$ cat config.mk
export PLATFORM = asap7
export DESIGN_NAME = i2c_fan_target_flat
export DESIGN_NICKNAME = d
export VERILOG_FILES = /design/src/rtl/fan_i2c_pkg.sv /design/src/rtl/i2c_fan_target_if.sv /design/src/rtl/i2c_line_filter.sv /design/src/rtl/i2c_fan_target.sv /design/src/flat_wrapper.sv
export SDC_FILE = /design/constraint.sdc
export NUM_CORES = 1
export LEC_CHECK = 0
export BUFFER_PORTS_ARGS = -buffer_cell BUFx2_ASAP7_75t_R
export CORE_MARGIN = 1.2
export CORE_UTILIZATION = 55
export CORNER = WC
export CTS_CLUSTER_SIZE = 8
export DETAILED_ROUTE_END_ITERATION = 10
export PLACE_DENSITY = 0.77
export REMOVE_ABC_BUFFERS = 1
export SLEW_MARGIN = 30
export SYNTH_ARGS = -nofsm -noshare
export SYNTH_HDL_FRONTEND = slang
export SYNTH_SLANG_ARGS = --single-unit
$ cat constraint.sdc
# times in ps, capacitances in fF
create_clock -name iClk -period 1190 [get_ports iClk]
set_input_delay 357 -clock iClk [delete_from_list [all_inputs] [get_ports iClk]]
set_output_delay 357 -clock iClk [all_outputs]
set_load 0.5 [all_outputs]
$ cat src/rtl/fan_i2c_pkg.sv
// Shared definitions for the fan controller I2C target: register map, reset
// values and the target FSM state encoding.
package fan_i2c_pkg;

  localparam logic [7:0] REG_SPEED_SET  = 8'h00;
  localparam logic [7:0] REG_CONFIG     = 8'h02;
  localparam logic [7:0] REG_GPIO_DEF   = 8'h04;
  localparam logic [7:0] REG_ALARM_EN   = 8'h08;
  localparam logic [7:0] REG_STATUS     = 8'h0A;
  localparam logic [7:0] REG_TACH0      = 8'h0C;
  localparam logic [7:0] REG_TACH1      = 8'h0E;
  localparam logic [7:0] REG_COUNT_TIME = 8'h16;

  localparam logic [7:0] RST_SPEED_SET  = 8'h00;
  localparam logic [7:0] RST_CONFIG     = 8'h0A;
  localparam logic [7:0] RST_GPIO_DEF   = 8'hFF;
  localparam logic [7:0] RST_ALARM_EN   = 8'h00;
  localparam logic [7:0] RST_COUNT_TIME = 8'h02;

  typedef enum logic [2:0] {
    ST_IDLE     = 3'd0,
    ST_ADDR     = 3'd1,
    ST_ADDR_ACK = 3'd2,
    ST_WR_PTR   = 3'd3,
    ST_WR_DATA  = 3'd4,
    ST_RD_DATA  = 3'd5,
    ST_RD_ACK   = 3'd6,
    ST_IGNORE   = 3'd7
  } fan_state_e;

endpackage

$ cat src/rtl/i2c_fan_target_if.sv
// I2C bus lines seen by the fan target. iSda is the resolved (wired-AND) line;
// the target only ever pulls it low through oSda_oe.
interface i2c_fan_target_if;
  logic iScl;
  logic iSda;
  logic oSda_oe;

  modport slave  (input iScl, input iSda, output oSda_oe);
  modport master (output iScl, output iSda, input oSda_oe);
endinterface

$ cat src/rtl/i2c_line_filter.sv
// Synchronises and de-glitches SCL/SDA, then flags SCL edges and START/STOP
// conditions from the filtered levels.
module i2c_line_filter #(
  parameter int FILT_LEN = 3
) (
  input  logic iClk,
  input  logic iRst,
  input  logic iScl,
  input  logic iSda,
  output logic oSda,
  output logic oScl_rise,
  output logic oScl_fall,
  output logic oStart,
  output logic oStop
);

  logic [1:0]          scl_sync_q, sda_sync_q;
  logic [FILT_LEN-1:0] scl_hist_q, sda_hist_q;
  logic                scl_filt_q, sda_filt_q;
  logic                scl_prev_q, sda_prev_q;

  // A level is only accepted once FILT_LEN consecutive samples agree.
  always_ff @(posedge iClk) begin
    if (iRst) begin
      scl_sync_q <= 2'b11;
      sda_sync_q <= 2'b11;
      scl_hist_q <= '1;
      sda_hist_q <= '1;
      scl_filt_q <= 1'b1;
      sda_filt_q <= 1'b1;
      scl_prev_q <= 1'b1;
      sda_prev_q <= 1'b1;
    end else begin
      scl_sync_q <= {scl_sync_q[0], iScl};
      sda_sync_q <= {sda_sync_q[0], iSda};
      scl_hist_q <= {scl_hist_q[FILT_LEN-2:0], scl_sync_q[1]};
      sda_hist_q <= {sda_hist_q[FILT_LEN-2:0], sda_sync_q[1]};
      if (&scl_hist_q)       scl_filt_q <= 1'b1;
      else if (~|scl_hist_q) scl_filt_q <= 1'b0;
      if (&sda_hist_q)       sda_filt_q <= 1'b1;
      else if (~|sda_hist_q) sda_filt_q <= 1'b0;
      scl_prev_q <= scl_filt_q;
      sda_prev_q <= sda_filt_q;
    end
  end

  assign oSda      = sda_filt_q;
  assign oScl_rise = scl_filt_q & ~scl_prev_q;
  assign oScl_fall = ~scl_filt_q & scl_prev_q;
  assign oStart    = scl_filt_q & scl_prev_q & sda_prev_q & ~sda_filt_q;
  assign oStop     = scl_filt_q & scl_prev_q & ~sda_prev_q & sda_filt_q;

endmodule

$ cat src/rtl/i2c_fan_target.sv
// I2C target modelling the board fan controller register subset. Never
// stretches SCL; SDA is only pulled low, and only changes on SCL falling edges.
module i2c_fan_target
  import fan_i2c_pkg::*;
#(
  parameter logic [6:0] SLAVE_ADDR = 7'h48,
  parameter int         FILT_LEN   = 3
) (
  input  logic                iClk,
  input  logic                iRst,
  i2c_fan_target_if.slave     bus,
  input  logic [7:0]          iTach0,
  input  logic [7:0]          iTach1,
  input  logic [4:0]          iAlarm_Set,
  output logic                oAlert_n,
  output logic [7:0]          oSpeed_Set,
  output logic [7:0]          oConfig,
  output logic [7:0]          oGpio_Def,
  output logic [7:0]          oAlarm_En,
  output logic [7:0]          oCount_Time,
  output logic                oWr_Strobe,
  output logic [7:0]          oWr_Addr,
  output fan_state_e          oDbg_State
);

  logic sda, scl_rise, scl_fall, start, stop;

  i2c_line_filter #(.FILT_LEN(FILT_LEN)) u_filter (
    .iClk      (iClk),
    .iRst      (iRst),
    .iScl      (bus.iScl),
    .iSda      (bus.iSda),
    .oSda      (sda),
    .oScl_rise (scl_rise),
    .oScl_fall (scl_fall),
    .oStart    (start),
    .oStop     (stop)
  );

  fan_state_e state_q;
  logic [3:0] cnt_q;
  logic [7:0] shreg_q, rd_sh_q, ptr_q;
  logic       ack_q, sda_oe_q, wr_strobe_q;
  logic [7:0] wr_addr_q;
  logic [7:0] speed_q, config_q, gpio_q, alarm_en_q, count_q;
  logic [4:0] status_q, stat_cap_q;
  logic [7:0] rd_val, byte_in;

  assign byte_in = {shreg_q[6:0], sda};

  always_comb begin
    rd_val = 8'h00;
    case (ptr_q)
      REG_SPEED_SET:  rd_val = speed_q;
      REG_CONFIG:     rd_val = config_q;
      REG_GPIO_DEF:   rd_val = gpio_q;
      REG_ALARM_EN:   rd_val = alarm_en_q;
      REG_COUNT_TIME: rd_val = count_q;
      REG_STATUS:     rd_val = {3'b000, status_q};
      REG_TACH0:      rd_val = iTach0;
      REG_TACH1:      rd_val = iTach1;
      default:        rd_val = 8'h00;
    endcase
  end

  always_ff @(posedge iClk) begin
    if (iRst) begin
      state_q     <= ST_IDLE;
      cnt_q       <= 4'd0;
      shreg_q     <= 8'h00;
      rd_sh_q     <= 8'h00;
      ptr_q       <= 8'h00;
      ack_q       <= 1'b0;
      sda_oe_q    <= 1'b0;
      wr_strobe_q <= 1'b0;
      wr_addr_q   <= 8'h00;
      speed_q     <= RST_SPEED_SET;
      config_q    <= RST_CONFIG;
      gpio_q      <= RST_GPIO_DEF;
      alarm_en_q  <= RST_ALARM_EN;
      count_q     <= RST_COUNT_TIME;
      status_q    <= 5'd0;
      stat_cap_q  <= 5'd0;
    end else begin
      wr_strobe_q <= 1'b0;
      status_q    <= status_q | iAlarm_Set;
      if (stop) begin
        state_q  <= ST_IDLE;
        sda_oe_q <= 1'b0;
        ack_q    <= 1'b0;
      end else if (start) begin
        state_q  <= ST_ADDR;
        cnt_q    <= 4'd0;
        sda_oe_q <= 1'b0;
        ack_q    <= 1'b0;
      end else begin
        case (state_q)
          ST_IDLE, ST_IGNORE: begin
          end
          ST_ADDR: begin
            if (scl_rise) begin
              shreg_q <= byte_in;
              if (cnt_q == 4'd7) begin
                state_q <= ST_ADDR_ACK;
                cnt_q   <= 4'd0;
              end else begin
                cnt_q <= cnt_q + 4'd1;
              end
            end
          end
          ST_ADDR_ACK: begin
            if (scl_fall) begin
              if (!ack_q) begin
                if (shreg_q[7:1] == SLAVE_ADDR) begin
                  sda_oe_q <= 1'b1;
                  ack_q    <= 1'b1;
                end else begin
                  state_q <= ST_IGNORE;
                end
              end else if (shreg_q[0]) begin
                // Read: latch the pointed byte and put its MSB on the bus.
                ack_q      <= 1'b0;
                rd_sh_q    <= {rd_val[6:0], 1'b0};
                sda_oe_q   <= ~rd_val[7];
                stat_cap_q <= (ptr_q == REG_STATUS) ? status_q : 5'd0;
                cnt_q      <= 4'd1;
                state_q    <= ST_RD_DATA;
              end else begin
                ack_q    <= 1'b0;
                sda_oe_q <= 1'b0;
                cnt_q    <= 4'd0;
                state_q  <= ST_WR_PTR;
              end
            end
          end
          ST_WR_PTR, ST_WR_DATA: begin
            // cnt_q == 8 marks the ACK slot; rising edges inside it are ignored.
            if (scl_rise && cnt_q != 4'd8) begin
              shreg_q <= byte_in;
              cnt_q   <= cnt_q + 4'd1;
              if (cnt_q == 4'd7) begin
                if (state_q == ST_WR_PTR) begin
                  ptr_q <= byte_in;
                end else begin
                  wr_strobe_q <= 1'b1;
                  wr_addr_q   <= ptr_q;
                  case (ptr_q)
                    REG_SPEED_SET:  speed_q    <= byte_in;
                    REG_CONFIG:     config_q   <= byte_in;
                    REG_GPIO_DEF:   gpio_q     <= byte_in;
                    REG_ALARM_EN:   alarm_en_q <= byte_in;
                    REG_COUNT_TIME: count_q    <= byte_in;
                    default: begin
                    end
                  endcase
                end
              end
            end else if (scl_fall && cnt_q == 4'd8) begin
              if (!ack_q) begin
                sda_oe_q <= 1'b1;
                ack_q    <= 1'b1;
              end else begin
                sda_oe_q <= 1'b0;
                ack_q    <= 1'b0;
                cnt_q    <= 4'd0;
                state_q  <= ST_WR_DATA;
              end
            end
          end
          ST_RD_DATA: begin
            if (scl_fall) begin
              if (cnt_q == 4'd8) begin
                sda_oe_q <= 1'b0;
                state_q  <= ST_RD_ACK;
              end else begin
                sda_oe_q <= ~rd_sh_q[7];
                rd_sh_q  <= {rd_sh_q[6:0], 1'b0};
                cnt_q    <= cnt_q + 4'd1;
              end
            end
          end
          ST_RD_ACK: begin
            if (scl_rise) begin
              // Read-to-clear: a set pulse in this same cycle still wins.
              status_q <= (status_q & ~stat_cap_q) | iAlarm_Set;
              if (!sda) ack_q <= 1'b1;
              else      state_q <= ST_IGNORE;
            end else if (scl_fall && ack_q) begin
              ack_q      <= 1'b0;
              rd_sh_q    <= {rd_val[6:0], 1'b0};
              sda_oe_q   <= ~rd_val[7];
              stat_cap_q <= (ptr_q == REG_STATUS) ? status_q : 5'd0;
              cnt_q      <= 4'd1;
              state_q    <= ST_RD_DATA;
            end
          end
          default: state_q <= ST_IDLE;
        endcase
      end
    end
  end

  assign bus.oSda_oe = sda_oe_q;
  assign oAlert_n    = ~|(status_q & alarm_en_q[4:0]);
  assign oSpeed_Set  = speed_q;
  assign oConfig     = config_q;
  assign oGpio_Def   = gpio_q;
  assign oAlarm_En   = alarm_en_q;
  assign oCount_Time = count_q;
  assign oWr_Strobe  = wr_strobe_q;
  assign oWr_Addr    = wr_addr_q;
  assign oDbg_State  = state_q;

endmodule

$ cat src/flat_wrapper.sv
// flat-port wrapper written by rule: the top's interface ports become plain ports
module i2c_fan_target_flat import fan_i2c_pkg::*;
#(
  parameter logic [6:0] SLAVE_ADDR = 7'h48,
  parameter int         FILT_LEN   = 3
)
  (iClk, iRst, iTach0, iTach1, iAlarm_Set, oAlert_n, oSpeed_Set, oConfig, oGpio_Def, oAlarm_En, oCount_Time, oWr_Strobe, oWr_Addr, oDbg_State, bus_iScl, bus_iSda, bus_oSda_oe);
  i2c_fan_target_if bus_i ();
  input  logic iClk;
  input  logic iRst;
  input  logic [7:0] iTach0;
  input  logic [7:0] iTach1;
  input  logic [4:0] iAlarm_Set;
  output logic oAlert_n;
  output logic [7:0] oSpeed_Set;
  output logic [7:0] oConfig;
  output logic [7:0] oGpio_Def;
  output logic [7:0] oAlarm_En;
  output logic [7:0] oCount_Time;
  output logic oWr_Strobe;
  output logic [7:0] oWr_Addr;
  output fan_state_e oDbg_State;
  input wire logic [$bits(bus_i.iScl)-1:0] bus_iScl;
  input wire logic [$bits(bus_i.iSda)-1:0] bus_iSda;
  output wire logic [$bits(bus_i.oSda_oe)-1:0] bus_oSda_oe;
  assign bus_i.iScl = bus_iScl;
  assign bus_i.iSda = bus_iSda;
  assign bus_oSda_oe = bus_i.oSda_oe;
  i2c_fan_target #(.SLAVE_ADDR(SLAVE_ADDR), .FILT_LEN(FILT_LEN)) u_core (.iClk(iClk), .iRst(iRst), .bus(bus_i), .iTach0(iTach0), .iTach1(iTach1), .iAlarm_Set(iAlarm_Set), .oAlert_n(oAlert_n), .oSpeed_Set(oSpeed_Set), .oConfig(oConfig), .oGpio_Def(oGpio_Def), .oAlarm_En(oAlarm_En), .oCount_Time(oCount_Time), .oWr_Strobe(oWr_Strobe), .oWr_Addr(oWr_Addr), .oDbg_State(oDbg_State));
endmodule
==> results.sh <==
export IMPL_run_status="finished, final reports clean"
export IMPL_cts_resized_gates=0
export IMPL_seq_area_sq_um=30.62
export IMPL_final_common_cell="DFFHQNx1"
export IMPL_avgSynthCellArea_sq_um=0.1219
export IMPL_viasPerCell=7.896
export IMPL_synth_comb_area_leader="compound AO/OA/AOI/OAI gates"
export IMPL_cp_slowest_cell="DFFHQNx1"
export IMPL_maxSlewViolCount=0
export IMPL_numClockSinks=105
export IMPL_h_tree_depth=3
export IMPL_multiInputGateArea_sq_um=41.22
export IMPL_grt_pass1_vias=5688
export IMPL_ff2ff_setup_slack_ps=485
export IMPL_maxCapViolCount=0
export IMPL_yosys_warnings=1
export IMPL_die_area_sq_um=221.0
export IMPL_cts_setup_buffers=0
export IMPL_initial_core_util_pct=56.64
export IMPL_chipWidth_um=14.87
export IMPL_crit_type="register to primary output"
export IMPL_synthTopCellsByArea="DFFHQNx1 36%, OA211x2 9.4%, NAND2x1 9.1%, BUFx2 6.1%, INVx1 4.9%"
export IMPL_overflow=0
export IMPL_required_ps=833
export IMPL_dp_hpwl_mm=1.378
export IMPL_placementRows=45
export IMPL_gr_usage_all_layers_pct=10.03
export IMPL_period_share_pct=64.47
export IMPL_grt_setup_unrepaired="no"
export IMPL_grt_start_max_net_pins=52
export IMPL_synth_compound_area_share_pct=25.57
export IMPL_synthesis_area_sq_um=85.47
export IMPL_crit_fanout=13
export IMPL_clock_path_buffers=2
export IMPL_clock_latency_ps=99
export IMPL_worstPathCellList="INVx1, BUFx2"
export IMPL_fin_skew_ps=8.149
export IMPL_syn_inst=701
export IMPL_synth_simple_area_share_pct=22.65
export IMPL_layout_nets=722
export IMPL_whs_ps=68.24
export IMPL_p_total_w=0.0001312
export IMPL_drtIter0Drc=176
export IMPL_leakage_nw=1226
export IMPL_io_pins=79
export IMPL_synth_fa_ha_area_share_pct=0
export IMPL_min_path_type="register to register"
export IMPL_synth_seq_cells=105
export IMPL_reg2reg_depth=6
export IMPL_start_kind="register"
export IMPL_synth_top_area_share_pct=35.82
export IMPL_portBuffers=78
export IMPL_wl_mm=1.869
export IMPL_max_slew_margin_pct=40.46
export IMPL_final_core_util_pct=57.36
export IMPL_fill_cells=822
export IMPL_peakVddDrop_v=0.0005653
export IMPL_path_clk_slew_ps=45
export IMPL_holdPathStages=1
export IMPL_cts_root_buf="BUFx4"
export IMPL_cp_end_kind="primary output"
export IMPL_powerDensity_mw_per_mm2=1516
export IMPL_ant_nets=0
export IMPL_gp_congestion=0.5873
export IMPL_wl_per_cell_um=2.360
export IMPL_core_sq_um=150.9
export IMPL_cts_tree="built"
export IMPL_ctsHoldBuffers=0
export IMPL_drive_gt1_share_pct=36.18
export IMPL_crit_arrival_ps=410
export IMPL_hold_viol=0
export IMPL_num_antenna_cells=0
export IMPL_grt_pass1_wl_mm=2.860
export IMPL_setup_viol=0
export IMPL_fin_tns_setup_ps=0
export IMPL_die_h_um=14.87
export IMPL_ys_types=38
export IMPL_synth_xor_area_share_pct=0
export IMPL_mostFrequentLayoutCells="105 x DFFHQNx1, 94 x INVx1, 89 x NAND2x1, 84 x BUFx2, 69 x OA211x2"
export IMPL_vias=6254
export IMPL_drcViolationCount=0
export IMPL_clock_fmax_mhz=1303
export IMPL_yosysSeqAreaShare_pct=35.82
export IMPL_cpPeakStageDelay_ps=147
export IMPL_fin_crit_ps=767.3
export IMPL_areaGrowthSynthToFinish_pct=1.279
export IMPL_yosysTopAreaCell="DFFHQNx1"
export IMPL_cts_buffers=9
export IMPL_first_pass_iters=4
export IMPL_max_slew_worst_pin_slew_ps=190.5
-- critical path, delay by kind of cell, from the launching register on --
family / cells / cell delay [ps]
buffers and inverters: 2 / 164
DFF: 1 / 147
-- power by group --
| group | internal, W | leakage, nW | switching (W) | total [W] |
|---|---|---|---|---|
| registers | 0.0000819 | 286 | 0.000000405 | 0.0000826 |
| logic | 0.00000170 | 913 | 0.00000210 | 0.00000471 |
| clock network | 0.0000166 | 26.9 | 0.0000273 | 0.0000439 |
| total | 0.000100 | 1230 | 0.0000298 | 0.000131 |
-- cell type report --
type / count / area share [%]
inverters: 98 / 5.036
clock buffers: 13 / 1.550
clock inverters: 3 / 0.3369
multi-input cells: 400 / 47.62
repair buffers: 83 / 7.057
flip-flops and latches: 105 / 35.37
well taps: 90 / 3.032
-- cell usage after synthesis --
master / number
DFFHQNx1: 105
AND2x4: 2
AOI21x1: 4
OAI22x1: 2
BUFx2: 72
OA211x2: 69
AND3x2: 1
OR4x1: 10
AO221x1: 3
OR3x1: 25
BUFx3: 3
AO22x1: 3
AOI22x1: 8
NAND3x1: 1
AND2x2: 16
OA21x2: 24
AO32x1: 2
AND3x1: 16
AND4x1: 12
NAND2x1: 89
AND5x1: 1
NOR2x1: 17
INVx2: 3
OA222x2: 8
OA33x2: 5
OA22x2: 5
INVx1: 95
AOI221x1: 2
BUFx6f: 18
AOI211x1: 1
OR2x2: 17
OR2x6: 2
OR5x1: 3
OAI21x1: 7
BUFx12f: 4
AO222x2: 2
BUFx4f: 1
AO21x1: 43
-- per-stage QoR --
| stage | setup WS, ps | instance area, sq um | instances |
|---|---|---|---|
| floorplan | 404.0 | 76.17 | 603 |
| CTS | 431.8 | 86.36 | 790 |
| detailed placement | 427.0 | 84.72 | 774 |
| global placement | 434.4 | 84.72 | 774 |
| global route | 407.0 | 86.56 | 792 |
| finish | 422.7 | 86.56 | 792 |
-- routing by layer --
metal / GRT usage (%) / vias up / routed length (um)
M3: 20.09 / 498 / 909
M6: 0 / 0 / 0
M2: 23.14 / 3348 / 670
M5: 3.347 / 0 / 69
M1: - / 2336 / -
M7: 0 / - / 0
M4: 2.036 / 72 / 221
-- cell families after synthesis --
kind of cell           count (synthesis)
and+or+nand+nor                      212
DFF                                  105
AOI/OAI and AO/OA                    188
buffers and inverters                196
-- worst paths after layout --
path	startpoint	end
worst min register to register	u_core.u_filter.scl_sync_q[1]$_SDFF_PP1_	u_core.u_filter.scl_hist_q[0]$_SDFF_PP1_
worst max-delay path	u_core.oDbg_State[2]$_SDFFE_PP0P_	oDbg_State[2]
worst min-delay path	u_core.u_filter.scl_sync_q[1]$_SDFF_PP1_	u_core.u_filter.scl_hist_q[0]$_SDFF_PP1_
worst max register to register	u_core.oDbg_State[2]$_SDFFE_PP0P_	u_core.oSpeed_Set[4]$_SDFFE_PP0P_
-- registers in the layout, summed over array words and instances, names as in the netlist, 2 cells and up --
| name | flops |
|---|---|
| u_core.oAlarm_En | 8 |
| u_core.oConfig | 8 |
| u_core.oCount_Time | 8 |
| u_core.oGpio_Def | 8 |
| u_core.oSpeed_Set | 8 |
| u_core.oWr_Addr | 8 |
| u_core.ptr_q | 8 |
| u_core.shreg_q | 8 |
| u_core.rd_sh_q | 7 |
| u_core.stat_cap_q | 5 |
| u_core.status_q | 5 |
| u_core.cnt_q | 4 |
| u_core.oDbg_State | 3 |
| u_core.u_filter.scl_hist_q | 3 |
| u_core.u_filter.sda_hist_q | 3 |
| u_core.u_filter.scl_sync_q | 2 |
| u_core.u_filter.sda_sync_q | 2 |
Power figures use the tool's default switching activity.
